<file path="src/rtl/darkbus_arbiter.sv">
// Two-master, one-slave bus arbiter: grants one whole transaction at a time, registers the
// response to the owning master and aborts a hung slave with an error after TIMEOUT cycles.
module darkbus_arbiter #(
    parameter int unsigned PRIORITY = 0,
    parameter int unsigned TIMEOUT  = 255
) (
    input  logic        clk_i,
    input  logic        res_i,

    input  logic        m0_en_i,
    input  logic        m0_rw_i,
    input  logic [31:0] m0_addr_i,
    input  logic [31:0] m0_wdata_i,
    output logic [31:0] m0_rdata_o,
    output logic        m0_valid_o,
    output logic        m0_err_o,

    input  logic        m1_en_i,
    input  logic        m1_rw_i,
    input  logic [31:0] m1_addr_i,
    input  logic [31:0] m1_wdata_i,
    output logic [31:0] m1_rdata_o,
    output logic        m1_valid_o,
    output logic        m1_err_o,

    output logic        s_en_o,
    output logic        s_rw_o,
    output logic [31:0] s_addr_o,
    output logic [31:0] s_wdata_o,
    input  logic [31:0] s_rdata_i,
    input  logic        s_valid_i,

    output logic        owner_o,
    output logic        busy_o
);

    localparam int unsigned CntW = ($clog2(TIMEOUT + 1) < 1) ? 1 : $clog2(TIMEOUT + 1);
    localparam logic [CntW-1:0] CntLast = CntW'((TIMEOUT == 0) ? 0 : TIMEOUT - 1);

    typedef enum logic [0:0] {StIdle, StBusy} state_e;

    state_e          state_q;
    logic            owner_q;
    logic            last_q;
    logic [CntW-1:0] cnt_q;
    logic            s_en_q;
    logic            s_rw_q;
    logic [31:0]     s_addr_q;
    logic [31:0]     s_wdata_q;
    logic [31:0]     m0_rdata_q;
    logic            m0_valid_q;
    logic            m0_err_q;
    logic [31:0]     m1_rdata_q;
    logic            m1_valid_q;
    logic            m1_err_q;

    logic        elig0;
    logic        elig1;
    logic        grant;
    logic        grant_id;
    logic        sel_rw;
    logic [31:0] sel_addr;
    logic [31:0] sel_wdata;
    logic        timeout_hit;

    // A master's request is ignored during its own completion pulse so it can drop en there.
    always_comb begin
        elig0 = m0_en_i & ~m0_valid_q;
        elig1 = m1_en_i & ~m1_valid_q;
        grant = elig0 | elig1;
        if (elig0 && elig1) begin
            grant_id = (PRIORITY == 1) ? 1'b1 : ~last_q;
        end else begin
            grant_id = elig1;
        end
        sel_rw      = grant_id ? m1_rw_i    : m0_rw_i;
        sel_addr    = grant_id ? m1_addr_i  : m0_addr_i;
        sel_wdata   = grant_id ? m1_wdata_i : m0_wdata_i;
        timeout_hit = (TIMEOUT != 0) && (cnt_q == CntLast);
    end

    always_ff @(posedge clk_i or posedge res_i) begin
        if (res_i) begin
            state_q    <= StIdle;
            owner_q    <= 1'b0;
            last_q     <= 1'b1;
            cnt_q      <= '0;
            s_en_q     <= 1'b0;
            s_rw_q     <= 1'b0;
            s_addr_q   <= '0;
            s_wdata_q  <= '0;
            m0_rdata_q <= '0;
            m0_valid_q <= 1'b0;
            m0_err_q   <= 1'b0;
            m1_rdata_q <= '0;
            m1_valid_q <= 1'b0;
            m1_err_q   <= 1'b0;
        end else begin
            m0_valid_q <= 1'b0;
            m0_err_q   <= 1'b0;
            m1_valid_q <= 1'b0;
            m1_err_q   <= 1'b0;
            unique case (state_q)
                StIdle: begin
                    if (grant) begin
                        state_q   <= StBusy;
                        owner_q   <= grant_id;
                        last_q    <= grant_id;
                        s_en_q    <= 1'b1;
                        s_rw_q    <= sel_rw;
                        s_addr_q  <= sel_addr;
                        s_wdata_q <= sel_wdata;
                        cnt_q     <= '0;
                    end
                end
                StBusy: begin
                    if (s_valid_i || timeout_hit) begin
                        // A real response beats a timeout expiring in the same cycle.
                        state_q <= StIdle;
                        s_en_q  <= 1'b0;
                        if (owner_q) begin
                            m1_valid_q <= 1'b1;
                            m1_err_q   <= ~s_valid_i;
                            m1_rdata_q <= s_valid_i ? s_rdata_i : 32'h0;
                        end else begin
                            m0_valid_q <= 1'b1;
                            m0_err_q   <= ~s_valid_i;
                            m0_rdata_q <= s_valid_i ? s_rdata_i : 32'h0;
                        end
                    end else begin
                        cnt_q <= cnt_q + CntW'(1);
                    end
                end
                default: state_q <= StIdle;
            endcase
        end
    end

    assign s_en_o     = s_en_q;
    assign s_rw_o     = s_rw_q;
    assign s_addr_o   = s_addr_q;
    assign s_wdata_o  = s_wdata_q;
    assign m0_rdata_o = m0_rdata_q;
    assign m0_valid_o = m0_valid_q;
    assign m0_err_o   = m0_err_q;
    assign m1_rdata_o = m1_rdata_q;
    assign m1_valid_o = m1_valid_q;
    assign m1_err_o   = m1_err_q;
    assign owner_o    = owner_q;
    assign busy_o     = (state_q == StBusy);

endmodule

</file>
<file path="config.mk">
export PLATFORM = ihp-sg13g2
export DESIGN_NAME = darkbus_arbiter
export DESIGN_NICKNAME = d
export VERILOG_FILES = /design/src/rtl/darkbus_arbiter.sv
export SDC_FILE = /design/constraint.sdc
export NUM_CORES = 1
export LEC_CHECK = 0
export BUFFER_PORTS_ARGS = -buffer_cell sg13g2_buf_2
export CAP_MARGIN = 15
export CORE_MARGIN = 25
export CORE_UTILIZATION = 53
export CTS_CLUSTER_DIAMETER = 60
export DETAILED_ROUTE_END_ITERATION = 7
export HOLD_SLACK_MARGIN = 0.06
export PLACE_DENSITY = 0.9
export SYNTH_ARGS = -nofsm -noshare
export SYNTH_HDL_FRONTEND = slang
export SYNTH_SLANG_ARGS = --single-unit
</file>
<file path="constraint.sdc">
create_clock -name clk_i -period 6.5 [get_ports clk_i]
set_clock_uncertainty 0.1 [all_clocks]
set_input_delay 0.975 -clock clk_i [delete_from_list [all_inputs] [get_ports clk_i]]
set_output_delay 0.975 -clock clk_i [all_outputs]
set_load 0.01 [all_outputs]
</file>
<file path="ihp-sg13g2_excerpts/config.mk">
# From ihp-sg13g2/config.mk (excerpt)
# A value set with ?= is a default, which the design's own settings replace.
export DONT_USE_CELLS += \
sg13g2_lgcp_1 \
sg13g2_sighold \
sg13g2_slgcp_1 \
sg13g2_dfrbp_2
export IO_PLACER_V ?= Metal2
export IO_PLACER_H ?= Metal3
export CORE_MARGIN ?= 17.5
export PLACE_DENSITY ?= 0.65
export MIN_ROUTING_LAYER    ?= Metal2
export MAX_ROUTING_LAYER    ?= Metal5
</file>
<file path="ihp-sg13g2_excerpts/tech.lef">
# From ihp-sg13g2/lef/sg13g2_tech.lef (excerpt)
LAYER Metal1
  TYPE ROUTING ;
  DIRECTION HORIZONTAL ;
  PITCH 0.42 ;
  WIDTH 0.16 ;
END Metal1
LAYER Metal2
  TYPE ROUTING ;
  DIRECTION VERTICAL ;
  PITCH 0.48 ;
  WIDTH 0.20 ;
END Metal2
LAYER Metal3
  TYPE ROUTING ;
  DIRECTION HORIZONTAL ;
  PITCH 0.42 ;
  WIDTH 0.20 ;
END Metal3
LAYER Metal4
  TYPE ROUTING ;
  DIRECTION VERTICAL ;
  PITCH 0.48 ;
  WIDTH 0.20 ;
END Metal4
LAYER Metal5
  TYPE ROUTING ;
  DIRECTION HORIZONTAL ;
  PITCH 0.42 ;
  WIDTH 0.20 ;
END Metal5
# From ihp-sg13g2/lef/sg13g2_stdcell.lef (excerpt)
SITE CoreSite
  CLASS CORE ;
  SIZE 0.48 BY 3.78 ;
END CoreSite
</file>
<file path="ihp-sg13g2_excerpts/setRC.tcl">
# From ihp-sg13g2/setRC.tcl (excerpt)
# Resistance in kohm and capacitance in pF, per um of wire. Final timing uses extracted values instead.
set_layer_rc -layer Metal2 -resistance 2.53519E-03 -capacitance 1.69121E-04
set_layer_rc -layer Metal3 -resistance 1.54329E-03 -capacitance 1.82832E-04
set_layer_rc -layer Metal4 -resistance 6.31424E-04 -capacitance 1.66454E-04
set_layer_rc -layer Metal5 -resistance 6.84051E-04 -capacitance 8.57431E-05
set_wire_rc -signal -resistance 2.07259E-03 -capacitance 1.73072E-04
set_wire_rc -clock -resistance 2.48603E-03 -capacitance 1.44812E-04
</file>
<file path="ihp-sg13g2_excerpts/cells.lib">
/* Parts of the Liberty data used for synthesis and timing (excerpt, values as in the source).
   Cells: for some kinds of gate, the type with the most instances after synthesis (run 1). Some
   cells of the worst setup path after layout (run 1) are included. Delay tables are given for some
   arcs of that path, cut to the rows and columns near its slews and loads. Further tables are
   examples, with their first few index points only. Everything else is left out. */
/* ihp-sg13g2/lib/sg13g2_stdcell_typ_1p20V_25C.lib */
library (sg13g2_stdcell_typ_1p20V_25C) {
  delay_model : table_lookup;
  capacitive_load_unit (1,pf);
  leakage_power_unit : "1pW";
  time_unit : "1ns";
  voltage_unit : "1V";
  nom_temperature : 25;
  nom_voltage : 1.2;
  operating_conditions (sg13g2_stdcell_typ_1p20V_25C) {
    process : 1;
    temperature : 25;
    voltage : 1.2;
  }
  lu_table_template (TIMING_DELAY_7x7ds1) {
    variable_1 : input_net_transition;
    variable_2 : total_output_net_capacitance;
  }
  power_lut_template (passive_POWER_7x1ds1) {
    variable_1 : input_transition_time;
  }
  cell (sg13g2_buf_1) {
    area : 7.2576;
    pin (X) {
      direction : "output";
      function : "A";
      timing () {
        related_pin : "A";
        timing_sense : positive_unate;
        timing_type : combinational;
        cell_rise (TIMING_DELAY_7x7ds1) {
          index_1 ("0.0966, 0.174, 0.3294");
          index_2 ("0.0234, 0.039");
          values ( \
            "0.149228, 0.192875", \
            "0.170779, 0.214343", \
            "0.202704, 0.246186" \
          );
        }
      }
    }
    pin (A) {
      direction : "input";
      capacitance : 0.00226339;
    }
  }
  cell (sg13g2_buf_2) {
    area : 9.072;
    pin (X) {
      direction : "output";
      function : "A";
      timing () {
        related_pin : "A";
        timing_sense : positive_unate;
        timing_type : combinational;
        cell_rise (TIMING_DELAY_7x7ds1) {
          index_1 ("0.0186, 0.0966");
          index_2 ("0.001, 0.0468, 0.078");
          values ( \
            "0.0560683, 0.126202, 0.169967", \
            "0.0935084, 0.164723, 0.20844" \
          );
        }
      }
    }
    pin (A) {
      direction : "input";
      capacitance : 0.00261926;
    }
  }
  cell (sg13g2_dfrbpq_1) {
    area : 48.9888;
    cell_leakage_power : 510.516;
    pin (Q) {
      direction : "output";
      function : "IQ";
    }
    pin (CLK) {
      direction : "input";
      capacitance : 0.00276968;
      internal_power () {
        rise_power (passive_POWER_7x1ds1) {
          index_1 ("0.0186, 0.0966, 0.174");
          values ( \
            "0.0110468, 0.0106605, 0.0106869" \
          );
        }
      }
    }
    pin (D) {
      direction : "input";
      capacitance : 0.00141962;
    }
    pin (RESET_B) {
      direction : "input";
      capacitance : 0.00508666;
    }
    ff (IQ,IQN) {
      clear : "RESET_B'";
      clocked_on : "CLK";
      next_state : "D";
    }
  }
  cell (sg13g2_inv_1) {
    area : 5.4432;
    cell_leakage_power : 63.0032;
    pin (Y) {
      direction : "output";
      function : "!(A)";
    }
    pin (A) {
      direction : "input";
      capacitance : 0.00286745;
    }
  }
  cell (sg13g2_nand3_1) {
    area : 9.072;
    cell_leakage_power : 87.1848;
    pin (Y) {
      direction : "output";
      function : "!(A*B*C)";
      timing () {
        related_pin : "C";
        timing_sense : negative_unate;
        timing_type : combinational;
        cell_rise (TIMING_DELAY_7x7ds1) {
          index_1 ("0.0966, 0.174, 0.3294");
          index_2 ("0.001, 0.0234");
          values ( \
            "0.0617536, 0.139592", \
            "0.0792797, 0.175198", \
            "0.102656, 0.231595" \
          );
        }
        cell_fall (TIMING_DELAY_7x7ds1) {
          index_1 ("0.0966, 0.174");
          index_2 ("0.001, 0.0234");
          values ( \
            "0.0828929, 0.223763", \
            "0.099889, 0.250183" \
          );
        }
      }
    }
    pin (A) {
      direction : "input";
      capacitance : 0.00287977;
    }
    pin (B) {
      direction : "input";
      capacitance : 0.00300949;
    }
    pin (C) {
      direction : "input";
      capacitance : 0.00297917;
    }
  }
  cell (sg13g2_nor2_1) {
    area : 7.2576;
    pin (Y) {
      direction : "output";
      function : "!(A+B)";
      timing () {
        related_pin : "B";
        timing_sense : negative_unate;
        timing_type : combinational;
        cell_rise (TIMING_DELAY_7x7ds1) {
          index_1 ("0.0186, 0.0966");
          index_2 ("0.001, 0.0234, 0.039");
          values ( \
            "0.0354437, 0.167884, 0.257977", \
            "0.0583183, 0.203188, 0.293381" \
          );
        }
      }
    }
    pin (A) {
      direction : "input";
      capacitance : 0.00304068;
    }
    pin (B) {
      direction : "input";
      capacitance : 0.00291906;
    }
  }
}
</file>
Word-level counts from Yosys, hierarchy flattened
Cells that the tools add are included.
Word-level totals
  flip-flop bits (word level): 145
  word-level logic and storage cells: 61
  output and inout bits: 136
Cells by class
  add/subtract/negate cells: 1
  bitwise logic cells: 9
  muxes and demuxes: 26
  reductions and logical operators: 7
  eq/ne operators: 4
Operator list (count)
  32-bit 2-to-1 mux: 3
  1-bit 2-to-1 mux: 18
  8-bit 2-to-1 mux: 2
  8-bit one-hot mux with 2 select lines: 1
  8-bit by 1-bit adder with 8-bit output, second input constant: 1
  8-bit == test, second input constant: 1
  1-bit NOT: 6
  2-bit AND reduction: 3
  3-bit AND reduction: 2
  2-bit != test, second input constant: 2
  1-bit one-hot mux with 2 select lines: 2
  1-bit bitwise AND: 2
  2-bit by 1-bit != test with 1-bit output, second input constant: 1
  1-bit logical AND: 1
  1-bit logical OR: 1
  1-bit bitwise OR: 1

Depth between registers and ports, before layout
Gate-level depths: netlist (run 1).
  depth in word-level cells: 5
  depth in mapped cells: 8

Least setup slack after synthesis (run 1)
No wires, ideal clock.
  path kind: input -> register
  start: input m1_en_i
  end: register s_wdata_q[10], in the netlist s_wdata_o[10]
  path slack: 4.627 ns
  cell stages on the path: 7
  arrival time: 1.648 ns
  buffers on the path: 3
  library setup time: 0.125 ns
  cell sequence: nand2b_1 -> a21o_1 -> buf_2 -> buf_1 -> buf_1 -> nand2_1 -> nand3_1
Between the ends
  cells in the longest elaborated chain, start to end: 4
  elaborated cells between the ends (all ways): 6
RTL lines
  start, declared: RTL line 18  | input logic m1_en_i,
  1-bit bitwise AND *: RTL line 69  | elig1 = m1_en_i & ~m1_valid_q;
  1-bit logical AND: RTL line 71  | if (elig0 && elig1) begin
  1-bit 2-to-1 mux: RTL line 71
  32-bit 2-to-1 mux: RTL line 78  | sel_wdata = grant_id ? m1_wdata_i : m0_wdata_i;
  end signal, assigned: RTL line 112  | s_wdata_q <= sel_wdata;
  end, declared: RTL line 49  | logic [31:0] s_wdata_q;
Mark *: on every way between the ends. The rest lies on a longest branch, timed or not.
A chain may end at the register's enable or synchronous reset.

Worst setup path after layout (run 1)
  start: input m1_en_i
  end: register s_addr_q[0], in the netlist s_addr_o[0]
Between the ends
  cells in the longest elaborated chain, start to end: 4
  elaborated cells between the ends (all ways): 6
RTL lines
  1-bit bitwise AND *: RTL line 69
  1-bit logical AND: RTL line 71
  1-bit 2-to-1 mux: RTL line 71
  32-bit 2-to-1 mux: RTL line 77  | sel_addr = grant_id ? m1_addr_i : m0_addr_i;
  end signal, assigned: RTL line 111  | s_addr_q <= sel_addr;
  end, declared: RTL line 48  | logic [31:0] s_addr_q;
Marks and branches as above.

Cells and area after synthesis (run 1), for the excerpt's cell types
Cells by type
  nand3_1: count 199, area of all instances 1805.3 µm²
  dfrbpq_1: count 145, area of all instances 7103.4 µm²
  inv_1: count 78, area of all instances 424.6 µm²
  buf_1: count 37, area of all instances 268.5 µm²
  buf_2: count 9, area of all instances 81.6 µm²
  nor2_1: count 7, area of all instances 50.8 µm²
  other types (22): count 256, area of all instances 2297.0 µm²
  total: count 731, area of all instances 12031.2 µm²

Cell delays on the worst setup path of the routed design (run 1)
Extracted parasitics: loads include the wires, and delays are computed at the effective capacitance, not at the whole load.
Start of the path
  path kind: input -> register
  input arrival: 0.9750 ns
Arc by arc
  buf_2: pins A->X, edge in and out rise->rise, input wire delay 0.0002 ns, slew at the input 0.0003 ns, fanout 2, load capacitance 0.0078 pF, cell delay 0.0577 ns, output arrival 1.0328 ns
  nand2b_1: pins B->Y, edge in and out rise->fall, input wire delay 0.0001 ns, slew at the input 0.0266 ns, fanout 3, load capacitance 0.0116 pF, cell delay 0.0857 ns, output arrival 1.1187 ns
  nor2_1: pins B->Y, edge in and out fall->rise, input wire delay 0.0001 ns, slew at the input 0.0788 ns, fanout 7, load capacitance 0.0300 pF, cell delay 0.2328 ns, output arrival 1.3516 ns
  buf_1: pins A->X, edge in and out rise->rise, input wire delay 0.0003 ns, slew at the input 0.2578 ns, fanout 6, load capacitance 0.0256 pF, cell delay 0.1941 ns, output arrival 1.5460 ns
  buf_1: pins A->X, edge in and out rise->rise, input wire delay 0.0003 ns, slew at the input 0.1118 ns, fanout 7, load capacitance 0.0351 pF, cell delay 0.1861 ns, output arrival 1.7324 ns
  buf_1: pins A->X, edge in and out rise->rise, input wire delay 0.0003 ns, slew at the input 0.1488 ns, fanout 7, load capacitance 0.0312 pF, cell delay 0.1854 ns, output arrival 1.9181 ns
  buf_1: pins A->X, edge in and out rise->rise, input wire delay 0.0005 ns, slew at the input 0.1335 ns, fanout 7, load capacitance 0.0345 pF, cell delay 0.1904 ns, output arrival 2.1089 ns
  buf_1: pins A->X, edge in and out rise->rise, input wire delay 0.0005 ns, slew at the input 0.1465 ns, fanout 7, load capacitance 0.0320 pF, cell delay 0.1868 ns, output arrival 2.2962 ns
  nand3_1: pins C->Y, edge in and out rise->fall, input wire delay 0.0005 ns, slew at the input 0.1364 ns, fanout 1, load capacitance 0.0082 pF, cell delay 0.1382 ns, output arrival 2.4348 ns
  nand3_1: pins C->Y, edge in and out fall->rise, input wire delay 0.0002 ns, slew at the input 0.1028 ns, fanout 1, load capacitance 0.0080 pF, cell delay 0.0877 ns, output arrival 2.5227 ns
End of the path
  arrival time: 2.5228 ns
  data required time: 6.6440 ns
  path slack: 4.1212 ns

==> flow_summary.json, run 1 <==
{
  "cts_max_path_buffers": 3,
  "nets": 1289,
  "synth_comb_area_leader": "simple AND/OR/NAND/NOR gates",
  "clkLatencyLatePin_ns": 0.36,
  "ant_nets": 0,
  "rsz0062_at_grt": "no",
  "synth_compound_area_share_pct": 6.424,
  "hold_start": "s_en_o$_DFFE_PP0P_",
  "vias": 6741,
  "crit_type": "input pin to flop",
  "fmax_mhz": 420.4,
  "yosysMostFrequentCell": "nand3_1",
  "violations": "max-fanout violations",
  "cp-start-kind": "input pin",
  "synth_top_cell_area_share_pct": 59.04,
  "p_per_area_mw_per_mm2": 241.5,
  "min_to": "s_en_o$_DFFE_PP0P_",
  "cts_setup_buffers": 0,
  "die_x_um": 200.7,
  "holdBufCountCts": 0,
  "worstPathRequired_ns": 6.64,
  "cts_made_buffers": 49,
  "portBuffers": 302,
  "cts_resized": 0,
  "finalCriticalPeriod_ns": 2.379,
  "wl_metal4_mm": 1.737,
  "relSlewSlack_pct": 84.83,
  "switchingPower_mw": 1.069,
  "fin_util_pct": 74.61,
  "place_hpwl_mm": 27.15,
  "initialDrtViolationCount": 500,
  "synthesis.nets": 898,
  "outcome": "finished with violations",
  "synthMuxAreaShare_pct": 0.1508,
  "yosys_warnings": 1,
  "drv_fanout": 1,
  "grt_max_degree": 17,
  "finalSetupTns_ns": 0,
  "synth_area_mm2": 0.01203,
  "synth-simple-area-share_pct": 26.09,
  "peakVddDrop_mv": 3.132,
  "setup_viol": 0,
  "synth_cell_types": 28,
  "numClockSinks": 145,
  "synthXorXnorAreaFrac_pct": 0,
  "synthCells": 731,
  "yosysTopAreaCell": "dfrbpq_1",
  "yosys-top-cells-count": "nand3_1, dfrbpq_1, nand2_1",
  "max_slew.worst_pin.slew_ns": 0.3804,
  "rrSetupSlack_ns": 4.50,
  "internal_power_mw": 2.909,
  "worstPathArrival_ns": 2.52,
  "grt_pass1_vias": 6723,
  "cts_root_buffer": "buf_8",
  "drc": 0,
  "num_rows": 39,
  "wl_metal3_mm": 16.45,
  "n_antenna_cell": 0,
  "post_drt_wl_per_cell_um": 31.27,
  "pwr-share-comb_pct": 25.5,
  "area_growth_pct": 36.92,
  "tapCellCount": 0,
  "ys_seq_area_share_pct": 59.04,
  "io_pins": 303,
  "overflow": 0,
  "core_mm2": 0.02208,
  "gp_congestion": 0.6550,
  "dieHeight_um": 200.7,
  "reg2reg_to": "s_addr_o[0]$_DFFE_PP0P_",
  "hold_viol_final": 0,
  "htreeDepth": 5,
  "switching_share_pct": 26.88,
  "finalCritPeriodShare_pct": 36.60,
  "maxCapViolations": 0,
  "layoutNonFillerInstCount": 1135,
  "routedLengthmetal2_mm": 17.30,
  "worstRegToRegCells": 9,
  "slew_viol_final": 0,
  "die-area_mm2": 0.04027,
  "initial_core_util_pct": 54.50,
  "cts_tree": "built",
  "ys_ff_latch": 145,
  "whs_path_depth": 2,
  "yosys-top-cells-area": "dfrbpq_1, nand3_1, nand2_1, o21ai_1, inv_1",
  "grt_pass1_wl_mm": 51.16,
  "drt-total-wl_mm": 35.49,
  "cp_max_fo": 7,
  "worstReg2RegStart": "busy_o$_DFF_PP0_",
  "drive_above_1_share_pct": 31.28,
  "place_inst": 1071,
  "seq_power_share_pct": 48.0,
  "cts.reportedPaths.clkPinSlew_ns": 0.02,
  "avgSynthCellArea_um2": 16.46,
  "first_pass_iters": 5,
  "antenna_found_initial": 0,
  "holdCritPathClass": "flop to flop",
  "post_drt_via_cell_ratio": 5.939,
  "end_kind": "flop",
  "power_frac_clock_pct": 26.5,
  "leakagePower_nw": 491.5,
  "synth_ff_type": "dfrbpq_1",
  "grt_usage_pct": 11.43
}
[kinds of logic after synthesis]
logic type | Yosys count
AOI/OAI and AO/OA | 81
buffers and inverters | 135
DFF | 145
muxes | 1
and+or+nand+nor | 369
[state kept, by name, summed over array words and instances (netlist names)]
name	count
m0_rdata_o	32
m1_rdata_o	32
s_addr_o	32
s_wdata_o	32
cnt_q	8
busy_o	1
last_q	1
m0_err_o	1
m0_valid_o	1
m1_err_o	1
m1_valid_o	1
owner_o	1
s_en_o	1
s_rw_o	1
[worst max-delay path by stage]
stage | start | slack [ns] | endpoint | cells after the start
3_3_place_gp | m1_en_i | 3.92 | s_wdata_o[26]$_DFFE_PP0P_ | 10
4_1_cts | m1_en_i | 4.18 | s_addr_o[0]$_DFFE_PP0P_ | 10
3_5_place_dp | m1_en_i | 3.83 | s_wdata_o[23]$_DFFE_PP0P_ | 10
2_1_floorplan | res_i | 2.74 | busy_o$_DFF_PP0_ | 1
6_report | m1_en_i | 4.12 | s_addr_o[0]$_DFFE_PP0P_ | 10
5_1_grt | m1_en_i | 4.03 | s_addr_o[0]$_DFFE_PP0P_ | 10
[cells in the final DEF (no fill, tap or decap), types with 2 or more instances in the layout]
cell type,count
nand3_1,199
and2_1,3
a221oi_1,3
buf_2,302
nand4_1,2
nor2_1,7
buf_8,33
buf_16,16
buf_1,95
and4_2,2
a21o_1,2
a22oi_1,2
nor2b_1,2
inv_1,93
nor4_1,3
nand2_1,134
or3_1,3
nand2b_1,4
nor3_1,7
o21ai_1,71
dfrbpq_1,145
a21oi_2,2
[critical path, stage by stage]
cell and delay (ns):
buf_2 0.06, nand2b_1 0.09, nor2_1 0.23, buf_1 0.19, buf_1 0.19, buf_1 0.19
buf_1 0.19, buf_1 0.19, nand3_1 0.14, nand3_1 0.09
[routing by layer]
layer   GRT usage [%]  part of all wire, %
Metal2          27.83                   49
Metal3          18.32                   46
Metal4         0.6254                  4.9
Metal5              0                0.017
[through the flow]
stage                     cell area, um2  power, mW  hold WS, ns  setup WS [ns]
final                              16470      3.979       0.1850          4.121
after global routing               16470      4.153       0.2065          4.025
after detailed placement           14890      2.900       0.1779          3.834
after floorplan                    12030      2.405       0.1882          2.744
after CTS                          16470      3.986       0.1851          4.178
after global placement             14890      2.864       0.1733          3.924
[power by group through the flow]
stage | sequential (mW) | clock (mW) | combinational [mW]
final | 1.91 | 1.05 | 1.01
after floorplan | 1.96 | 0 | 0.447
after global placement | 1.90 | 0 | 0.961
after detailed placement | 1.91 | 0 | 0.993
after global routing | 1.94 | 1.10 | 1.11
after CTS | 1.91 | 1.06 | 1.02
[area by class of cell]
class | instances | area (um2)
Fill cell | 904 | 5605
Clock buffer | 49 | 1504
Timing Repair Buffer | 397 | 3429
Sequential cell | 145 | 7103
Multi-Input combinational cell | 451 | 3930
Inverter | 78 | 424.6
Clock inverter | 15 | 81.65
Note: power is estimated with default switching activity, not from simulation.
==> run 2: changes to the inputs <==
--- a/config.mk
+++ b/config.mk
@@ -8,11 +8,11 @@
 export BUFFER_PORTS_ARGS = -buffer_cell sg13g2_buf_2
 export CAP_MARGIN = 15
 export CORE_MARGIN = 25
-export CORE_UTILIZATION = 53
+export CORE_UTILIZATION = 45
 export CTS_CLUSTER_DIAMETER = 60
 export DETAILED_ROUTE_END_ITERATION = 7
 export HOLD_SLACK_MARGIN = 0.06
-export PLACE_DENSITY = 0.9
+export PLACE_DENSITY = 0.82
 export SYNTH_ARGS = -nofsm -noshare
 export SYNTH_HDL_FRONTEND = slang
 export SYNTH_SLANG_ARGS = --single-unit
==> constraint.sdc (replaced) <==
create_clock -name clk_i -period 2.1 [get_ports clk_i]
set_clock_uncertainty 0.1 [all_clocks]
set_input_delay 0.315 -clock clk_i [delete_from_list [all_inputs] [get_ports clk_i]]
set_output_delay 0.315 -clock clk_i [all_outputs]
set_load 0.01 [all_outputs]
==> flow_summary.json, run 2 (synthesis gave the netlist of run 1 again) <==
{
  "cp_num_cells": 7,
  "cp_max_fo": 8,
  "grt_max_degree": 17,
  "initial_core_util_pct": 46.57,
  "slew_viol_final": 0,
  "cpMostUsedCell": "buf_1",
  "fmax_mhz": 526.6,
  "whs_ns": 0.07606,
  "cp_slowest_cell": "dlygate4sd3_1",
  "leakagePower_nw": 643.4,
  "die_x_um": 213.5,
  "peakVddDrop_mv": 9.874,
  "cp_top_family": "buffers and inverters",
  "max_slew.worst_pin.slew_ns": 0.3785,
  "grt_busiest_layer": "Metal2",
  "post_drt_wl_per_cell_um": 34.25,
  "cts_setup_buffers": 0,
  "drt-total-wl_mm": 44.08,
  "tapCellCount": 0,
  "finalCritPeriodShare_pct": 90.43,
  "drc": 0,
  "grt_usage_pct": 12.57,
  "register_area_mm2": 0.007103,
  "cts_made_buffers": 49,
  "layout_common_cells": "buf_2, nand3_1, dlygate4sd3_1, dfrbpq_1, nand2_1",
  "drv_fanout": 1,
  "rrSetupSlack_ns": 0.20,
  "numClockSinks": 145,
  "grt_pass1_vias": 7827,
  "violations": "max-fanout violations",
  "grt_use_metal4_pct": 0.8797,
  "portBuffers": 302,
  "layout_commonest_cell": "buf_2",
  "end_kind": "flop",
  "worstRegToRegCells": 7,
  "gp_congestion": 0.6539,
  "p_per_area_mw_per_mm2": 708.4,
  "cts.reportedPaths.clkPinSlew_ns": 0.03,
  "holdCritPathClass": "input pin to flop",
  "first_pass_iters": 4,
  "wl_metal4_mm": 3.103,
  "cp-start-kind": "flop",
  "grt_pass1_wl_mm": 63.44,
  "crit_type": "flop to flop",
  "path_cells": "buf_1 > nor2_1 > buf_1 > buf_1 > nand3_1 > nand3_1 > dlygate4sd3_1",
  "post_drt_via_cell_ratio": 6.199,
  "cts_tree": "built",
  "metal2_usage_pct": 31.54,
  "maxCapViolations": 0,
  "htreeDepth": 5,
  "slowest_delay_ns": 0.40,
  "antenna_found_initial": 0,
  "rsz0062_at_grt": "no",
  "worstPathRequired_ns": 2.25,
  "core_mm2": 0.02583,
  "nets": 1441,
  "path_buf_inv": 4,
  "cts_max_path_buffers": 3,
  "place_hpwl_mm": 27.69,
  "n_antenna_cell": 0,
  "die-area_mm2": 0.04559,
  "area_growth_pct": 57.53,
  "finalSetupTns_ns": 0,
  "place_inst": 1077,
  "finalCriticalPeriod_ns": 1.899,
  "worstPathArrival_ns": 2.05,
  "routedLengthmetal2_mm": 21.24,
  "io_pins": 303,
  "multi_input_area_mm2": 0.003930,
  "setup_viol": 0,
  "num_rows": 42,
  "dieHeight_um": 213.5,
  "relSlewSlack_pct": 84.90,
  "ant_nets": 0,
  "layoutNonFillerInstCount": 1287,
  "hold_viol_final": 0,
  "grtUsagemetal3_pct": 19.28,
  "overflow": 0,
  "clkLatencyLatePin_ns": 0.37,
  "outcome": "finished with violations",
  "drive_above_1_share_pct": 28.59,
  "vias": 7978,
  "fillers": 958,
  "whs_path_depth": 3,
  "wl_metal3_mm": 19.66,
  "cts_root_buffer": "buf_8",
  "initialDrtViolationCount": 744
}
-- run 2: cell types whose count changed in the layout (fill, tap and decap cells not counted), sizes merged --
cell	before	now
buf	446	452
dlygate4sd3	0	146
-- run 2: path summary, 6_finish.rpt --
path	start	endpoint
min in group asynchronous	res_i	cnt_q[1]$_DFFE_PP0P_
min reg2reg	m0_rdata_o[22]$_DFFE_PP0P_	m0_rdata_o[22]$_DFFE_PP0P_
max	busy_o$_DFF_PP0_	s_wdata_o[2]$_DFFE_PP0P_
min	m1_wdata_i[0]	s_wdata_o[0]$_DFFE_PP0P_
max in group asynchronous	res_i	s_wdata_o[29]$_DFFE_PP0P_
max reg2reg	busy_o$_DFF_PP0_	s_wdata_o[2]$_DFFE_PP0P_
-- run 2: final cells by class --
type | instances | share of cell area [%]
Sequential cell | 145 | 37.48
Timing Repair Buffer | 549 | 31.17
Multi-Input combinational cell | 451 | 20.74
Clock buffer | 49 | 7.936
Inverter | 78 | 2.250
Clock inverter | 15 | 0.4308
-- run 2: where the power goes --
part	internal (mW)	switching, mW	total (mW)
clock network	2.28	1.02	3.30
logic	1.99	2.20	4.18
registers	5.44	0.502	5.94
-- run 2: through the flow --
step / power, mW / instance area [um2] / setup WS (ns) / utilization (%)
floorplan: 7.424 / 12030 / 0.2146 / -
global placement: 8.978 / 14980 / 0.6230 / 58.00
detailed placement: 9.077 / 14980 / 0.5580 / 58.00
CTS: 13.06 / 18950 / 0.3271 / 73.37
global route: 13.94 / 18950 / 0.1007 / 73.37
finish: 13.43 / 18950 / 0.2011 / 73.37
-- run 2: worst reg2reg max path, stage delays in order (launching register included) --
cell           delay, ns
dfrbpq_1            0.21
buf_1               0.16
nor2_1              0.21
buf_1               0.22
buf_1               0.22
nand3_1             0.16
nand3_1             0.10
dlygate4sd3_1       0.40
-- run 2: timing repair --
item	in CTS	in global routing
hold buffers	146	0
hold endpoints to repair	128	0
gates resized for setup	0	0
-- run 2: routing by layer --
| layer | vias to the layer above | share of wire, % |
|---|---|---|
| Metal3 | 547 | 45 |
| Metal4 | 13 | 7.0 |
| Metal1 | 3652 | - |
| Metal5 | - | 0.16 |
| Metal2 | 3766 | 48 |
==> run 3: changes to the inputs <==
--- a/config.mk
+++ b/config.mk
@@ -8,11 +8,11 @@
 export BUFFER_PORTS_ARGS = -buffer_cell sg13g2_buf_2
 export CAP_MARGIN = 15
 export CORE_MARGIN = 25
-export CORE_UTILIZATION = 45
+export CORE_UTILIZATION = 49
 export CTS_CLUSTER_DIAMETER = 60
 export DETAILED_ROUTE_END_ITERATION = 7
 export HOLD_SLACK_MARGIN = 0.06
-export PLACE_DENSITY = 0.82
+export PLACE_DENSITY = 0.85
 export SYNTH_ARGS = -nofsm -noshare
 export SYNTH_HDL_FRONTEND = slang
 export SYNTH_SLANG_ARGS = --single-unit
==> constraint.sdc (replaced) <==
create_clock -name clk_i -period 1.9 [get_ports clk_i]
set_clock_uncertainty 0.1 [all_clocks]
set_input_delay 0.285 -clock clk_i [delete_from_list [all_inputs] [get_ports clk_i]]
set_output_delay 0.285 -clock clk_i [all_outputs]
set_load 0.01 [all_outputs]
==> flow_summary.json, run 3 (synthesis gave the netlist of run 1 again) <==
{
  "violations": "max-fanout violations",
  "drc": 0,
  "die_x_um": 206.7,
  "p_per_area_mw_per_mm2": 787.7,
  "antenna_found_initial": 0,
  "cts_tree": "built",
  "slew_viol_final": 0,
  "cts_root_buffer": "buf_8",
  "num_rows": 41,
  "grt_max_degree": 17,
  "worstPathArrival_ns": 1.96,
  "finalCritPeriodShare_pct": 95.51,
  "cp_max_fo": 8,
  "drt-total-wl_mm": 46.57,
  "peakVddDrop_mv": 18.56,
  "core_mm2": 0.02418,
  "initial_core_util_pct": 49.76,
  "die-area_mm2": 0.04272,
  "worstRegToRegCells": 7,
  "dieHeight_um": 206.7,
  "grt_pass1_wl_mm": 66.77,
  "rsz0062_at_grt": "no",
  "initialDrtViolationCount": 950,
  "clkLatencyLatePin_ns": 0.36,
  "grtUsagemetal3_pct": 20.94,
  "n_antenna_cell": 0,
  "tapCellCount": 0,
  "layout_common_cells": "buf_2, nand3_1, dlygate4sd3_1, dfrbpq_1, nand2_1",
  "max_slew.worst_pin.slew_ns": 0.4666,
  "io_pins": 303,
  "numClockSinks": 145,
  "finalInstanceArea_mm2": 0.01924,
  "relSlewSlack_pct": 81.39,
  "grt_usage_pct": 14.16,
  "metal2_usage_pct": 34.95,
  "drive_above_1_share_pct": 28.21,
  "holdCritPathClass": "input pin to flop",
  "post_drt_via_cell_ratio": 6.450,
  "ant_nets": 0,
  "finalSetupTns_ns": 0,
  "htreeDepth": 5,
  "first_pass_iters": 5,
  "finalCriticalPeriod_ns": 1.815,
  "place_area_mm2": 0.01500,
  "maxCapViolations": 0,
  "end_kind": "flop",
  "nets": 1462,
  "layout_commonest_cell": "buf_2",
  "finalPower_mw": 15.15,
  "hold_viol_final": 0,
  "drv_fanout": 1,
  "fmax_mhz": 551.1,
  "grt_use_metal4_pct": 2.300,
  "crit_type": "flop to flop",
  "whs_ns": 0.1288,
  "grt_busiest_layer": "Metal2",
  "setup_viol": 0,
  "cts_max_path_buffers": 3,
  "cts.reportedPaths.clkPinSlew_ns": 0.03,
  "outcome": "finished with violations",
  "vias": 8437,
  "area_growth_pct": 59.90,
  "layoutNonFillerInstCount": 1308,
  "gp_congestion": 0.6582,
  "cts_made_buffers": 49,
  "post_drt_wl_per_cell_um": 35.61,
  "grt_pass1_vias": 8206,
  "cp-start-kind": "flop",
  "cts_setup_buffers": 0,
  "place_inst": 1082,
  "worstPathRequired_ns": 2.05,
  "place_hpwl_mm": 27.48,
  "whs_path_depth": 3,
  "leakagePower_nw": 535.2,
  "overflow": 0,
  "portBuffers": 302
}
run 3: report_power, final:
group,switching [mW],internal [mW],total [mW]
logic,2.48,2.38,4.86
clock network,1.15,2.52,3.67
registers,0.603,6.02,6.62
run 3: final timing paths:
path | startpoint | end | slack, ns
max in group asynchronous | res_i | s_addr_o[27]$_DFFE_PP0P_ | 0.55
min in group asynchronous | res_i | m0_valid_o$_DFF_PP0_ | 0.46
worst min-delay path | m1_addr_i[12] | s_addr_o[12]$_DFFE_PP0P_ | 0.13
worst min register to register | m1_rdata_o[21]$_DFFE_PP0P_ | m1_rdata_o[21]$_DFFE_PP0P_ | 0.20
worst max register to register | m1_valid_o$_DFF_PP0_ | s_addr_o[31]$_DFFE_PP0P_ | 0.09
worst max-delay path | m1_valid_o$_DFF_PP0_ | s_addr_o[31]$_DFFE_PP0P_ | 0.09
run 3: layout make-up:
class                   count  area (um2)
repair buffers            570        6193
inverters                  78       426.4
clock buffers              49        1504
multi-input cells         451        3930
flip-flops and latches    145        7103
fillers                   773        4939
clock inverters            15       81.65
run 3: per-layer routing:
metal   wire length [um]  part of all wire (%)  up-vias
Metal3             19950                    43      723
Metal1                 -                     -     3685
Metal5               370                  0.79        -
Metal2             21060                    45     3991
Metal4              5194                    11       38
run 3: what timing repair did:
action,CTS,global route
resized for setup,0,2
hold buffers,162,0
hold endpoints to repair,130,0
setup endpoints to repair,0,4
run 3: stage by stage:
step	worst slack (ns)	utilization [%]
2_1_floorplan	0.04459	-
3_3_place_gp	0.4907	62.06
3_5_place_dp	0.4451	62.06
4_1_cts	0.1933	79.56
5_1_grt	0.02303	79.57
6_report	0.08540	79.57
run 3: critical path, stage by stage (launching register included):
cell,delay [ns]
dfrbpq_1,0.19
nand2b_1,0.12
nor2_1,0.21
buf_2,0.20
buf_1,0.21
nand3_1,0.19
nand3_1,0.09
dlygate4sd3_1,0.38
